===== src/rtl/gioco_pkg.sv =====
// ----------------------------------------------------------------------------
// gioco_pkg
// Shared definitions for the game controller and the game datapath.
//
// Contents:
//   stato_t         controller state encoding (SETUP, GIOCO, FINE_ST)
//   ESITO_*         two-bit result codes used on PARTITA, MANCHE and
//                   PARTITA_FINALE: none, player 1, player 2, draw
//   esito_valido()  true when a result code names an actual outcome
// ----------------------------------------------------------------------------
package gioco_pkg;

    typedef enum logic [1:0] {
        SETUP   = 2'b00,
        GIOCO   = 2'b01,
        FINE_ST = 2'b10
    } stato_t;

    localparam logic [1:0] ESITO_NESSUNO  = 2'b00;
    localparam logic [1:0] ESITO_P1       = 2'b01;
    localparam logic [1:0] ESITO_P2       = 2'b10;
    localparam logic [1:0] ESITO_PAREGGIO = 2'b11;

    // A round counts as played whenever the datapath reports any outcome,
    // draws included.
    function automatic logic esito_valido(input logic [1:0] esito);
        return (esito != ESITO_NESSUNO);
    endfunction

endpackage


===== src/rtl/contatore_manche.sv =====
// ----------------------------------------------------------------------------
// contatore_manche
// Saturating round counter for the game controller.
//
// Ports:
//   clk        in   1       system clock, rising edge
//   clr        in   1       synchronous clear (highest priority)
//   en         in   1       count one round on this edge
//   conteggio  out  CNT_W   rounds counted so far (registered)
//   terminale  out  1       high while conteggio == MAX_MANCHE-1, i.e. the
//                           next counted round is the last one allowed
// ----------------------------------------------------------------------------
module contatore_manche
    import gioco_pkg::*;
#(
    parameter int MAX_MANCHE = 19,
    parameter int CNT_W      = 5
) (
    input  logic             clk,
    input  logic             clr,
    input  logic             en,
    output logic [CNT_W-1:0] conteggio,
    output logic             terminale
);

    localparam logic [CNT_W-1:0] VAL_MAX = CNT_W'(MAX_MANCHE);
    localparam logic [CNT_W-1:0] VAL_TC  = CNT_W'(MAX_MANCHE - 1);

    logic [CNT_W-1:0] conteggio_q;
    logic [CNT_W-1:0] conteggio_d;

    // Saturate at MAX_MANCHE so the count can never wrap, even if the
    // enable were held after the watchdog has fired.
    always_comb begin
        conteggio_d = conteggio_q;
        if (en && (conteggio_q != VAL_MAX)) begin
            conteggio_d = conteggio_q + CNT_W'(1);
        end
    end

    always_ff @(posedge clk) begin
        if (clr) begin
            conteggio_q <= '0;
        end else begin
            conteggio_q <= conteggio_d;
        end
    end

    assign conteggio = conteggio_q;
    assign terminale = (conteggio_q == VAL_TC);

endmodule


===== src/rtl/controllore_partita.sv =====
// ----------------------------------------------------------------------------
// controllore_partita
// Control unit sitting directly upstream of the game datapath. It drives the
// datapath's setup/count strobes, latches the final result, counts rounds and
// forces a draw if the datapath never reports the end of the game.
//
// Ports:
//   clk             in   1      system clock, rising edge
//   INIZIO          in   1      synchronous active-high reset / start request
//   FINE_CONTO      in   1      datapath end-of-game flag
//   PARTITA         in   2      datapath game result
//   MANCHE          in   2      datapath round result (00 = no round)
//   INIZIO_SETUP    out  1      datapath: latch round-count configuration
//   INIZIO_CONTO    out  1      datapath: counting enabled, 0 clears counters
//   PARTITA_FINALE  out  2      latched final result
//   FINE            out  1      game over, PARTITA_FINALE valid
//   MANCHE_GIOCATE  out  CNT_W  rounds counted in this game
// ----------------------------------------------------------------------------
module controllore_partita
    import gioco_pkg::*;
#(
    parameter int MAX_MANCHE = 19,
    parameter int CNT_W      = 5
) (
    input  logic             clk,
    input  logic             INIZIO,
    input  logic             FINE_CONTO,
    input  logic [1:0]       PARTITA,
    input  logic [1:0]       MANCHE,
    output logic             INIZIO_SETUP,
    output logic             INIZIO_CONTO,
    output logic [1:0]       PARTITA_FINALE,
    output logic             FINE,
    output logic [CNT_W-1:0] MANCHE_GIOCATE
);

    stato_t     stato_q;
    stato_t     stato_d;
    logic [1:0] partita_finale_q;
    logic [1:0] partita_finale_d;
    logic       fine_q;
    logic       fine_d;

    logic       manche_valida;
    logic       conta_en;
    logic       terminale;
    logic       watchdog;

    // Rounds are only counted while the game is live; in FINE_ST the datapath
    // is being cleared and anything on MANCHE is ignored.
    assign manche_valida = esito_valido(MANCHE);
    assign conta_en      = (stato_q == GIOCO) && manche_valida;

    contatore_manche #(
        .MAX_MANCHE (MAX_MANCHE),
        .CNT_W      (CNT_W)
    ) u_contatore (
        .clk       (clk),
        .clr       (INIZIO),
        .en        (conta_en),
        .conteggio (MANCHE_GIOCATE),
        .terminale (terminale)
    );

    // The watchdog fires on the edge that counts the last allowed round.
    // The counter itself increments on that edge, landing on MAX_MANCHE.
    assign watchdog = conta_en && terminale && !FINE_CONTO;

    // Next-state and result logic. FINE_CONTO takes precedence over the
    // watchdog so a genuine datapath result is never overwritten by the
    // forced draw. Unknown encodings fall back to SETUP.
    always_comb begin
        stato_d          = stato_q;
        partita_finale_d = partita_finale_q;
        fine_d           = fine_q;
        case (stato_q)
            SETUP: begin
                stato_d = GIOCO;
            end
            GIOCO: begin
                if (FINE_CONTO) begin
                    partita_finale_d = PARTITA;
                    fine_d           = 1'b1;
                    stato_d          = FINE_ST;
                end else if (watchdog) begin
                    partita_finale_d = ESITO_PAREGGIO;
                    fine_d           = 1'b1;
                    stato_d          = FINE_ST;
                end
            end
            FINE_ST: begin
                stato_d = FINE_ST;
            end
            default: begin
                stato_d          = SETUP;
                partita_finale_d = ESITO_NESSUNO;
                fine_d           = 1'b0;
            end
        endcase
    end

    // State and result registers; INIZIO restarts from any state.
    always_ff @(posedge clk) begin
        if (INIZIO) begin
            stato_q          <= SETUP;
            partita_finale_q <= ESITO_NESSUNO;
            fine_q           <= 1'b0;
        end else begin
            stato_q          <= stato_d;
            partita_finale_q <= partita_finale_d;
            fine_q           <= fine_d;
        end
    end

    // Moore strobes decoded straight from the state register; an illegal
    // encoding behaves like SETUP.
    always_comb begin
        INIZIO_SETUP = 1'b0;
        INIZIO_CONTO = 1'b0;
        case (stato_q)
            GIOCO:   INIZIO_CONTO = 1'b1;
            FINE_ST: ;
            default: INIZIO_SETUP = 1'b1;
        endcase
    end

    assign PARTITA_FINALE = partita_finale_q;
    assign FINE           = fine_q;

endmodule

===== config.mk =====
export PLATFORM = asap7
export DESIGN_NAME = controllore_partita
export DESIGN_NICKNAME = d
export VERILOG_FILES = /design/src/rtl/gioco_pkg.sv /design/src/rtl/contatore_manche.sv /design/src/rtl/controllore_partita.sv
export SDC_FILE = /design/constraint.sdc
export NUM_CORES = 1
export LEC_CHECK = 0
export BUFFER_PORTS_ARGS = -buffer_cell BUFx2_ASAP7_75t_R
export CAP_MARGIN = 20
export CORE_AREA = 1 1 5.1 5.3
export CORNER = TC
export DETAILED_ROUTE_END_ITERATION = 8
export DIE_AREA = 0 0 6.1 6.3
export GPL_TIMING_DRIVEN = 0
export PLACE_DENSITY = 0.86
export RECOVER_POWER = 50
export SETUP_SLACK_MARGIN = 5.0
export SLEW_MARGIN = 10
export SYNTH_ARGS = -nofsm -noshare
export SYNTH_HDL_FRONTEND = slang
export SYNTH_HIERARCHICAL = 1
export SYNTH_MINIMUM_KEEP_SIZE = 0
export SYNTH_SLANG_ARGS = --single-unit

===== constraint.sdc =====
# times in ps, capacitances in fF
create_clock -name clk -period 260 [get_ports clk]
set_clock_uncertainty 5 [all_clocks]
set_input_delay 26 -clock clk [delete_from_list [all_inputs] [get_ports clk]]
set_output_delay 26 -clock clk [all_outputs]
set_load 3 [all_outputs]

==> summary by stage, run 1 <==
Min path
The worst hold path terminates at FINE. Along the worst hold path, the cell count comes to 2. The startpoint of the worst hold path is INIZIO. The path class of the tightest hold or removal check is input port to flop.

Floorplan
The die height is ~6.3 µm. The die covers between 30 and 40 µm². In this run the horizontal extent of the chip is a little over 6 µm. The boundary pin count is 17. The number of standard-cell rows in the floorplan is 15. For this configuration, the core starts out at a cell density of 0.4862. After floorplanning, the core was sized to cover between 15 and 20 µm².

STA
The top achievable clock speed is slightly above 4000 MHz. The final-report max-slew violation count came to 0. The transition time at the pin with the least slew margin is 56.38 ps. Setup repair after global routing left no endpoint under its margin. The final critical-path required period is between 200 and 250 ps. The final hold violation count is 0. The worst hold slack is between 0.8 and 0.9 ps.

The final-report setup violation count is 0. In the finished design, the share of the clock period the worst path needs comes to 0.9450. In the final timing run, aggregate negative setup slack is 0 ps. The worst slew slack as a fraction of its limit is 0.8238.

Place
After legalization and detailed placement, the total HPWL measured about 100 µm. The number of port buffers is 16. The weighted congestion at the end of routability-driven global placement is 0.4573.

Synthesis
Counting every net in the synthesized netlist gives between 60 and 70. The cell area after technology mapping is about 8.0 µm². The post-synthesis adder-cell area fraction is 0.

The register bit total from synthesis is 10. Of the synthesized area, sequential elements account for 0.3656. In the synthesized netlist the dominant register cell turns out to be DFFHQNx1_ASAP7_75t_R.

The largest family of logic cells by synthesized area is compound AO/OA/AOI/OAI gates. The area share of xor/xnor cells in the synthesized design is 0.06399. The basic-gate share of the synthesized area counting and, or, nand and nor cells is 0.2102. The warning count from the yosys run is 33. Each instance of the synthesized netlist takes up on average roughly 0.14 µm². The cell count after synthesis is 56. The synthesized-area fraction occupied by ao, oa, aoi and oai cells came to 0.2322. The async set-or-reset flop fraction in the synthesized netlist is 0.

Synthesis instantiated 25 different standard cells from the library.

Drt
Detailed routing placed a total of ~56 µm of wire on M3. The wire length on M4 is 13 µm. The routed layout has 541 vias. The number of nets still failing antenna checks after routing is 0. Dividing the detail-routed wire length by the instance count gives roughly 1.2 µm. The total detailed-routing wirelength is 125 µm. The number of violations reported at the end of detailed-routing iteration 0 is 9. The remaining design rule violation count is 0. The length of the first detailed-routing pass in iterations is 3. After detailed routing, the number of vias per cell comes to around 5.1. The M2 wire length is 46 µm.

Worst setup path
The worst register-to-register path ends at u_contatore/conteggio[3]. For the worst flop-to-flop path, the logic depth is 8. The sort of element at the end of the critical path is a flop. Of all nets on the critical path, the largest fanout is 5.

By startpoint and endpoint, the worst setup path is classified as flop to flop. The startpoint identified for the worst register-to-register timing path is stato_q[0]. STA puts the critical path data required time at between 200 and 300 ps.

The category of the worst setup path launch point is a flop. The reg2reg setup slack is roughly 14 ps. STA puts the critical path data arrival time at 269 ps.

Finish
The repair_antennas step left the layout with diodes totalling 0. The area growth from synthesis to layout is 30.35%. The ratio of cells with drive above 1 in the final layout is 0.5065. The final-stage net count is 86.

Clocking
Clock tree synthesis inserted a total of 3 buffers. CTS built an H-tree with a depth of 1. After clock tree synthesis, the repair step resized 0 gates. The sink count of the clock tree is 10. The CTS root buffer is BUFx2_ASAP7_75t_R. TritonCTS built the clock tree. The clock input transition at the sequential cells of the worst setup and hold paths is approximately 19 ps. The clock latency on the worst-skew pair is 38 ps. Counting along the longest clock path gives a buffer depth of 2.

Global routing
Summed over all layers, the global routing overflow is 0. Entering global routing, the biggest net connects 10 pins. The first global-routing pass estimated approximately 220 µm of wire.

The number of global-route vias before repair was between 500 and 600. Across every metal layer, demand over resource in global routing totals 0.04510.

Outcome
The run finished with clean final reports.

Power
VDD sags by at most around 3.3 mV. For this design the ratio of total power to cell area is about 10,000 nW/µm². The leakage dissipation is 9.238 nW.

Job
The number of maximum-capacitance violations is 0.
cell usage after synthesis (3+ instances only):
master | n | area, µm²
DFFHQNx1_ASAP7_75t_R | 10 | 2.916
INVx1_ASAP7_75t_R | 7 | 0.3062
AND3x1_ASAP7_75t_R | 3 | 0.2624
INVx2_ASAP7_75t_R | 3 | 0.1750
kinds of logic (layout without fill, tap and decap cells):
family                    Yosys count  count (layout)
and+or+nand+nor                    15              15
buffers and inverters              15              36
AOI/OAI and AO/OA                  13              13
DFF                                10              10
xor gates and xnor gates            3               3
metal layers:
layer  vias to the layer above  share of wire  GRT usage
M7                           -              0          0
M3                          28           0.45    0.07242
M6                           0              0          0
M4                          10           0.10    0.02408
M2                         278           0.37     0.1055
M1                         225              -          -
M5                           0          0.064    0.02394
worst max path at each step:
stage               start                        to  slack [ps]  depth (start not counted)
2_1_floorplan  stato_q[0]  u_contatore/conteggio[3]          14                          8
3_3_place_gp   stato_q[0]  u_contatore/conteggio[3]          12                          8
3_5_place_dp   stato_q[0]  u_contatore/conteggio[3]          12                          8
4_1_cts        stato_q[0]  u_contatore/conteggio[3]          13                          8
5_1_grt        stato_q[0]  u_contatore/conteggio[3]           5                          8
6_report       stato_q[0]  u_contatore/conteggio[3]          14                          8
stage by stage:
step,power (mW),area [µm²],utilization,instances,setup slack [ps]
after floorplan,0.07116,7.975,-,56,14.06
after global placement,0.07792,10.02,0.6107,102,12.01
after detailed placement,0.07825,10.02,0.6107,102,11.92
after CTS,0.1035,10.24,0.6240,105,12.56
after global routing,0.1076,10.40,0.6338,107,4.988
final,0.1042,10.40,0.6338,107,14.30
layout make-up:
| class | instances | area, µm² |
|---|---|---|
| repair buffers | 18 | 1.341 |
| flip-flops and latches | 10 | 2.916 |
| fillers | 92 | 6.007 |
| clock buffers | 3 | 0.2187 |
| plain buffers | 2 | 0.2916 |
| multi-input cells | 31 | 4.039 |
| inverters | 13 | 0.7144 |
| well taps | 30 | 0.8748 |
flip-flops by register name, indices dropped and copies added, names as in the netlist:
signal / flops
FINE: 1
PARTITA_FINALE: 2
stato_q: 2
u_contatore/conteggio: 5
timing repair:
action,in CTS,in global routing
endpoints found under the setup margin,0,1
setup buffers,0,2
hold buffers,0,0
cell usage in the layout, fill, tap and decap left out:
cell type             count
BUFx2_ASAP7_75t_R        19
DFFHQNx1_ASAP7_75t_R     10
INVx1_ASAP7_75t_R         8
AND3x1_ASAP7_75t_R        3
BUFx6f_ASAP7_75t_R        2
AND2x4_ASAP7_75t_R        2
OAI21x1_ASAP7_75t_R       2
AO21x1_ASAP7_75t_R        2
AOI211x1_ASAP7_75t_R      2
NAND2x1_ASAP7_75t_R       2
AOI221x1_ASAP7_75t_R      2
BUFx3_ASAP7_75t_R         2
INVx2_ASAP7_75t_R         2
INVx4_ASAP7_75t_R         2
AND2x2_ASAP7_75t_R        2
OR3x1_ASAP7_75t_R         2
OA211x2_ASAP7_75t_R       2
XNOR2x1_ASAP7_75t_R       2
OA21x2_ASAP7_75t_R        1
XNOR2x2_ASAP7_75t_R       1
NOR2x1_ASAP7_75t_R        1
AO31x2_ASAP7_75t_R        1
AOI21x1_ASAP7_75t_R       1
INVx3_ASAP7_75t_R         1
AND4x1_ASAP7_75t_R        1
OR4x2_ASAP7_75t_R         1
AND5x2_ASAP7_75t_R        1
worst max-delay path: stages (launching register included):
cell and delay, ps:
DFFHQNx1_ASAP7_75t_R 54, BUFx6f_ASAP7_75t_R 23, INVx1_ASAP7_75t_R 10, AND2x4_ASAP7_75t_R 19, OA21x2_ASAP7_75t_R 28, INVx2_ASAP7_75t_R 11, OR4x2_ASAP7_75t_R 50, XNOR2x1_ASAP7_75t_R 14
AND2x2_ASAP7_75t_R 22
where the power goes:
group	leakage, nW	total, mW	switching [mW]	internal (mW)
logic	6.80	0.0258	0.0132	0.0126
registers	2.23	0.0518	0.00247	0.0494
clock network	0.205	0.0266	0.0147	0.0119
total	9.24	0.104	0.0304	0.0738
Power figures use the tool's default switching activity.
==> inputs of run 2 (changes only) <==
Settings changed: CAP_MARGIN 20 to 25, RECOVER_POWER 50 to 100.
==> run 2 against run 1 <==
Clock power about the same. First-iteration DRC count unchanged. Cell count unchanged. Routed wire length unchanged. Critical path depth unchanged. Die area unchanged. Via count increased by 1.8%. Setup slack improved by 1.3 ps. Critical endpoint unchanged. Largest cell class unchanged. Largest power group unchanged. Highest routed layer unchanged.
==> summary by stage, run 2 (same netlist as run 1, synthesis figures left out) <==
Outcome
The flow ran to the end, and the final reports show no timing, DRC or antenna violations.

Drt
The length of the first detailed-routing pass in iterations is 3 (unchanged). The remaining design rule violation count is 0 (unchanged). The number of nets still failing antenna checks after routing was 0 (unchanged). The average detailed-routed wire length per instance is 1.168 µm (unchanged). The amount of wire on M3 after detailed routing is 56 µm (unchanged).

The number of vias in the routed layout is 551 (+1.8%). The via-per-instance ratio came to 5.150 (+1.8%). The wire length on M4 is 14 µm (+7.7%). The M2 wire length is 45 µm (-2.2%). The number of violations reported at the end of detailed-routing iteration 0 is 9 (unchanged). The total detailed-routing wirelength is 125 µm (unchanged).

STA
The post-route setup TNS came to 0 ps (unchanged). The top achievable clock speed is 4092 MHz (+0.54%). The transition time at the pin with the least slew margin is 56.51 ps (+0.1288 ps).

The final critical-path share of the clock period was 0.9399 (-0.005094). The worst slew slack as a fraction of its limit came to 0.8234 (about the same). The final critical-path required period is 244.4 ps (-1.324 ps). Setup repair after global routing left no endpoint under its margin. The worst hold slack is 0.9031 ps (+0.01577 ps). The final-report setup violation count came to 0 (unchanged). The final worst slack is 15.62 ps (+1.324 ps). The final hold violation count was 0 (unchanged). The final-report max-slew violation count is 0 (unchanged).

Floorplan
The number of standard-cell rows in the floorplan is 15 (unchanged). The floorplan die area is 38.43 µm² (unchanged). The die width was 6.100 µm (unchanged). The die height came to 6.300 µm (unchanged). The effective utilization at floorplan is 0.4862 (unchanged). The boundary pin count is 17 (unchanged).

The core box area is 16.40 µm² (unchanged).

Power
The worst voltage drop across the vdd grid is 3.278 mV (-0.24%). The leakage dissipation was 9.132 nW (-1.1%). The total power per unit cell area is 10,170 nW/µm² (+1.5%). The sum of internal, switching and leakage power is 0.1038 mW (-0.37%).

Clocking
The maximum level of the CTS H-tree is 1 (unchanged). The clock latency on the worst-skew pair is 38 ps (about the same). The post-CTS setup buffer count is 0 (unchanged). The total CTS buffers is 3 (unchanged).

The clock input transition at the sequential cells of the worst setup and hold paths was 19 ps (about the same). The clock tree from TritonCTS is built. The sink count of the clock tree came to 10 (unchanged).

The buffer levels on the longest clock path is 2 (unchanged). The cell sitting at the root of the clock tree is a BUFx2_ASAP7_75t_R. The post-CTS resize count was 0 (unchanged). The number of hold-repair buffers added at the cts stage is 0 (unchanged).

Finish
The number of flip-flops in the largest register is 5 (unchanged). The count of inserted antenna diode cells is 0 (unchanged). The filler cell count in the final layout is 93 (+1.1%).

The final-stage net count is 86 (unchanged). The library cells used most frequently in the layout, excluding fill and tap cells, are BUFx2_ASAP7_75t_R (20), DFFHQNx1_ASAP7_75t_R (10), INVx1_ASAP7_75t_R (8). The final instance count without filler cells is 107 (unchanged). The ratio of cells with drive above 1 in the final layout is 0.4935 (-0.01299). The most common library cell in the layout ignoring fill and taps is BUFx2_ASAP7_75t_R. The area growth from synthesis to layout is 27.97%.

Global routing
The number of global-route vias before repair is 538 (unchanged). The maximum number of pins on one net before global-route repair is 10 (unchanged). The total congestion overflow after global routing is 0 (unchanged). The overall track demand over capacity in global routing is 0.04510 (unchanged).

The wire length of the first global-routing pass is 223 µm (unchanged).

Worst setup path
The sort of element at the end of the critical path is a flop. The category of the worst setup path launch point is a flop. The critical path class is flop to flop. The data arrival time at the worst-slack endpoint is 267 ps (about the same). The critical-path maximum fanout is 5 (unchanged). The required time reported for the critical path endpoint is 283 ps (about the same).

Place
The number of port buffers is 16 (unchanged). The setup slack after placement is 11.92 ps (unchanged). The number of placed cells counting well taps is 102 (unchanged). The weighted congestion at the end of routability-driven global placement was 0.4573 (unchanged). The estimated wirelength of the detail-placed design is 103 µm (unchanged).

Job
The number of maximum-capacitance violations was 0 (unchanged).

Min path
The worst hold path belongs to the class input port to flop.
==> run 2: worst max-delay path: stages (launching register included) <==
cell,delay (ps)
DFFHQNx1_ASAP7_75t_R,54
BUFx6f_ASAP7_75t_R,23
INVx1_ASAP7_75t_R,10
AND2x4_ASAP7_75t_R,19
OA21x2_ASAP7_75t_R,27
INVx2_ASAP7_75t_R,11
OR4x2_ASAP7_75t_R,50
XNOR2x1_ASAP7_75t_R,14
AND2x2_ASAP7_75t_R,21
==> run 2: layout make-up <==
cell class / count / area (µm²) / area share
Multi-Input combinational cell: 31 / 3.864 / 0.3786
Sequential cell: 10 / 2.916 / 0.2857
Timing Repair Buffer: 18 / 1.327 / 0.1300
Tap cell: 30 / 0.8748 / 0.08571
Inverter: 13 / 0.7144 / 0.07000
Buffer: 2 / 0.2916 / 0.02857
Clock buffer: 3 / 0.2187 / 0.02143
==> run 2: final timing paths <==
path / slack [ps] / cells past startpoint / endpoint / from
setup reg to reg: 16 / 8 / u_contatore/conteggio[3] / stato_q[0]
setup / recovery: 16 / 8 / u_contatore/conteggio[3] / stato_q[0]
hold reg to reg: 54 / 1 / FINE / FINE
hold / removal: 0.9 / 2 / FINE / INIZIO
==> run 2: metrics by stage <==
stage | utilization | area [µm²]
CTS | 0.6240 | 10.24
detailed placement | 0.6107 | 10.02
floorplan | - | 7.975
global placement | 0.6107 | 10.02
global route | 0.6222 | 10.21
finish | 0.6222 | 10.21
==> run 2: routing by layer <==
| layer | share of wire | vias up | global-route usage |
|---|---|---|---|
| M1 | - | 226 | - |
| M2 | 0.36 | 283 | 0.1055 |
| M3 | 0.45 | 32 | 0.07242 |
| M4 | 0.11 | 10 | 0.02408 |
| M5 | 0.064 | 0 | 0.02394 |
| M6 | 0 | 0 | 0 |
| M7 | 0 | - | 0 |
==> run 2: power breakdown <==
| group | switching (mW) | total [mW] | leakage (nW) | internal (mW) |
|---|---|---|---|---|
| combinational | 0.0130 | 0.0254 | 6.70 | 0.0124 |
| sequential | 0.00247 | 0.0518 | 2.23 | 0.0494 |
| clock | 0.0147 | 0.0266 | 0.205 | 0.0119 |
==> inputs of run 3 (changes only) <==
Settings changed: MAX_ROUTING_LAYER set to M5, SKIP_LAST_GASP set to 1.
==> run 3 against run 2 <==
Clock power barely moved. Setup slack got worse by 0.079 ps. Non-clock buffer count did not move. Power barely moved. Critical path type unchanged. Largest cell class unchanged. Critical path depth did not move. Maximum frequency barely moved. Register-to-register slack barely moved.
==> summary by stage, run 3 (same netlist as run 1, synthesis figures left out) <==
Outcome
The run finished with clean final reports.

Worst setup path
The critical-path maximum fanout was 5 (unchanged). STA classifies the critical path startpoint as a flop. The required time reported for the critical path endpoint is 283 ps (about the same). The count of cells along the worst register-to-register path is 8 (unchanged).

The critical path is of the flop to flop type. The worst setup path is captured at a flop. The data arrival time at the worst-slack endpoint is 267 ps (about the same).

Finish
The area growth from synthesis to layout was 27.97% (unchanged). The post-layout utilization of the core is 0.6222 (unchanged). The count of inserted antenna diode cells was 0 (unchanged). The final cell area excluding filler cells is 10.21 µm² (unchanged). The number of flip-flops in the largest register is 5 (unchanged). The final instance count without filler cells is 107 (unchanged). In the layout the commonest cells are BUFx2_ASAP7_75t_R (20), DFFHQNx1_ASAP7_75t_R (10), INVx1_ASAP7_75t_R (8). Leaving out fill and tap cells, the most frequent cell in the layout is BUFx2_ASAP7_75t_R. The final-stage net count is 86 (unchanged). The ratio of cells with drive above 1 in the final layout is 0.4935 (unchanged).

Min path
The class of the tightest hold or removal check is input port to flop. The instance count along the most critical hold path came to 2 (unchanged).

Power
The total power per unit cell area is 10,170 nW/µm² (about the same). The sum of internal, switching and leakage power is 0.1038 mW (about the same). The leakage dissipation is 9.132 nW (unchanged).

The worst voltage drop across the vdd grid is 3.273 mV (-0.15%).

Clocking
The clock tree from TritonCTS is built. The clock input transition at the sequential cells of the worst setup and hold paths is 19 ps (about the same). The maximum level of the CTS H-tree was 1 (unchanged). The total CTS buffers is 3 (unchanged). The clock latency on the worst-skew pair is 38 ps (about the same). CTS placed an instance of BUFx2_ASAP7_75t_R at the clock tree root. The number of hold-repair buffers added at the cts stage was 0 (unchanged).

The post-CTS resize count came to 0 (unchanged). The buffer levels on the longest clock path came to 2 (unchanged). The post-CTS setup buffer count is 0 (unchanged).

The sink count of the clock tree is 10 (unchanged).

STA
The final-report setup violation count was 0 (unchanged). The final-report max-slew violation count is 0 (unchanged). The post-route setup TNS is 0 ps (unchanged). The top achievable clock speed is 4091 MHz (about the same). The final hold violation count is 0 (unchanged). The final worst slack is 15.54 ps (-0.07910 ps). Setup repair after global routing left no endpoint under its margin.

The final critical-path required period is 244.5 ps (+0.07910 ps). The worst hold slack was 1.189 ps (+0.2864 ps). The final critical-path share of the clock period was 0.9402 (about the same).

The worst slew slack as a fraction of its limit is 0.8237 (about the same). The transition time at the pin with the least slew margin is 56.42 ps (-0.09033 ps).

Place
The number of placed cells counting well taps came to 102 (unchanged). The weighted congestion at the end of routability-driven global placement is 0.4851 (+6.1%). The estimated wirelength of the detail-placed design is 103 µm (unchanged).

The post-placement cell area is 10.02 µm² (unchanged). The setup slack after placement is 11.88 ps (-0.03710 ps). The number of port buffers is 16 (unchanged).

Floorplan
The die width is 6.100 µm (unchanged). The core box area was 16.40 µm² (unchanged). The boundary pin count is 17 (unchanged). The effective utilization at floorplan is 0.4862 (unchanged). The die height is 6.300 µm (unchanged). The number of standard-cell rows in the floorplan came to 15 (unchanged). The floorplan die area is 38.43 µm² (unchanged).

Drt
The number of vias in the routed layout is 556 (+0.91%). The remaining design rule violation count is 0 (unchanged). The number of violations reported at the end of detailed-routing iteration 0 came to 9 (unchanged).

The length of the first detailed-routing pass in iterations is 3 (unchanged). The total detailed-routing wirelength is 126 µm (+0.80%). The via-per-instance ratio is 5.196 (+0.91%).

The average detailed-routed wire length per instance was 1.178 µm (+0.80%). The number of nets still failing antenna checks after routing is 0 (unchanged).

Global routing
The number of global-route vias before repair is 535 (-0.56%). The maximum number of pins on one net before global-route repair is 10 (unchanged). The wire length of the first global-routing pass is 224 µm (+0.45%). The overall track demand over capacity in global routing is 0.05869 (+0.01360). The total congestion overflow after global routing is 0 (unchanged).

Job
The number of maximum-capacitance violations is 0 (unchanged).
[run 3: cell counts in the layout (fill, tap and decap cells not counted)]
No cell type changed its count.
[run 3: report_power, final]
part	switching, mW	leakage [nW]	internal, mW
Clock	0.0146	0.205	0.0119
Combinational	0.0130	6.70	0.0124
Sequential	0.00247	2.23	0.0494
[run 3: critical path: stages, from the launching register on]
cell and delay (ps):
DFFHQNx1_ASAP7_75t_R 54, BUFx6f_ASAP7_75t_R 23, INVx1_ASAP7_75t_R 10, AND2x4_ASAP7_75t_R 19
OA21x2_ASAP7_75t_R 27, INVx2_ASAP7_75t_R 11, OR4x2_ASAP7_75t_R 50, XNOR2x1_ASAP7_75t_R 14
AND2x2_ASAP7_75t_R 21
[run 3: path summary, 6_finish.rpt]
path | startpoint | endpoint | slack, ps
worst max-delay path | stato_q[0] | u_contatore/conteggio[3] | 16
worst min-delay path | INIZIO | FINE | 1
worst min register to register | FINE | FINE | 54
worst max register to register | stato_q[0] | u_contatore/conteggio[3] | 16
[run 3: cell type report]
type / instances / area [µm²]
Timing Repair Buffer: 18 / 1.327
Tap cell: 30 / 0.8748
Buffer: 2 / 0.2916
Inverter: 13 / 0.7144
Fill cell: 93 / 6.197
Sequential cell: 10 / 2.916
Multi-Input combinational cell: 31 / 3.864
Clock buffer: 3 / 0.2187
[run 3: routing by layer]
| metal | global-route usage | wire, µm | vias to the layer above |
|---|---|---|---|
| M1 | - | - | 226 |
| M2 | 0.1117 | 49 | 287 |
| M3 | 0.07323 | 57 | 33 |
| M4 | 0.01720 | 11 | 10 |
| M5 | 0.02285 | 8 | 0 |
| M6 | - | 0 | 0 |
| M7 | - | 0 | - |
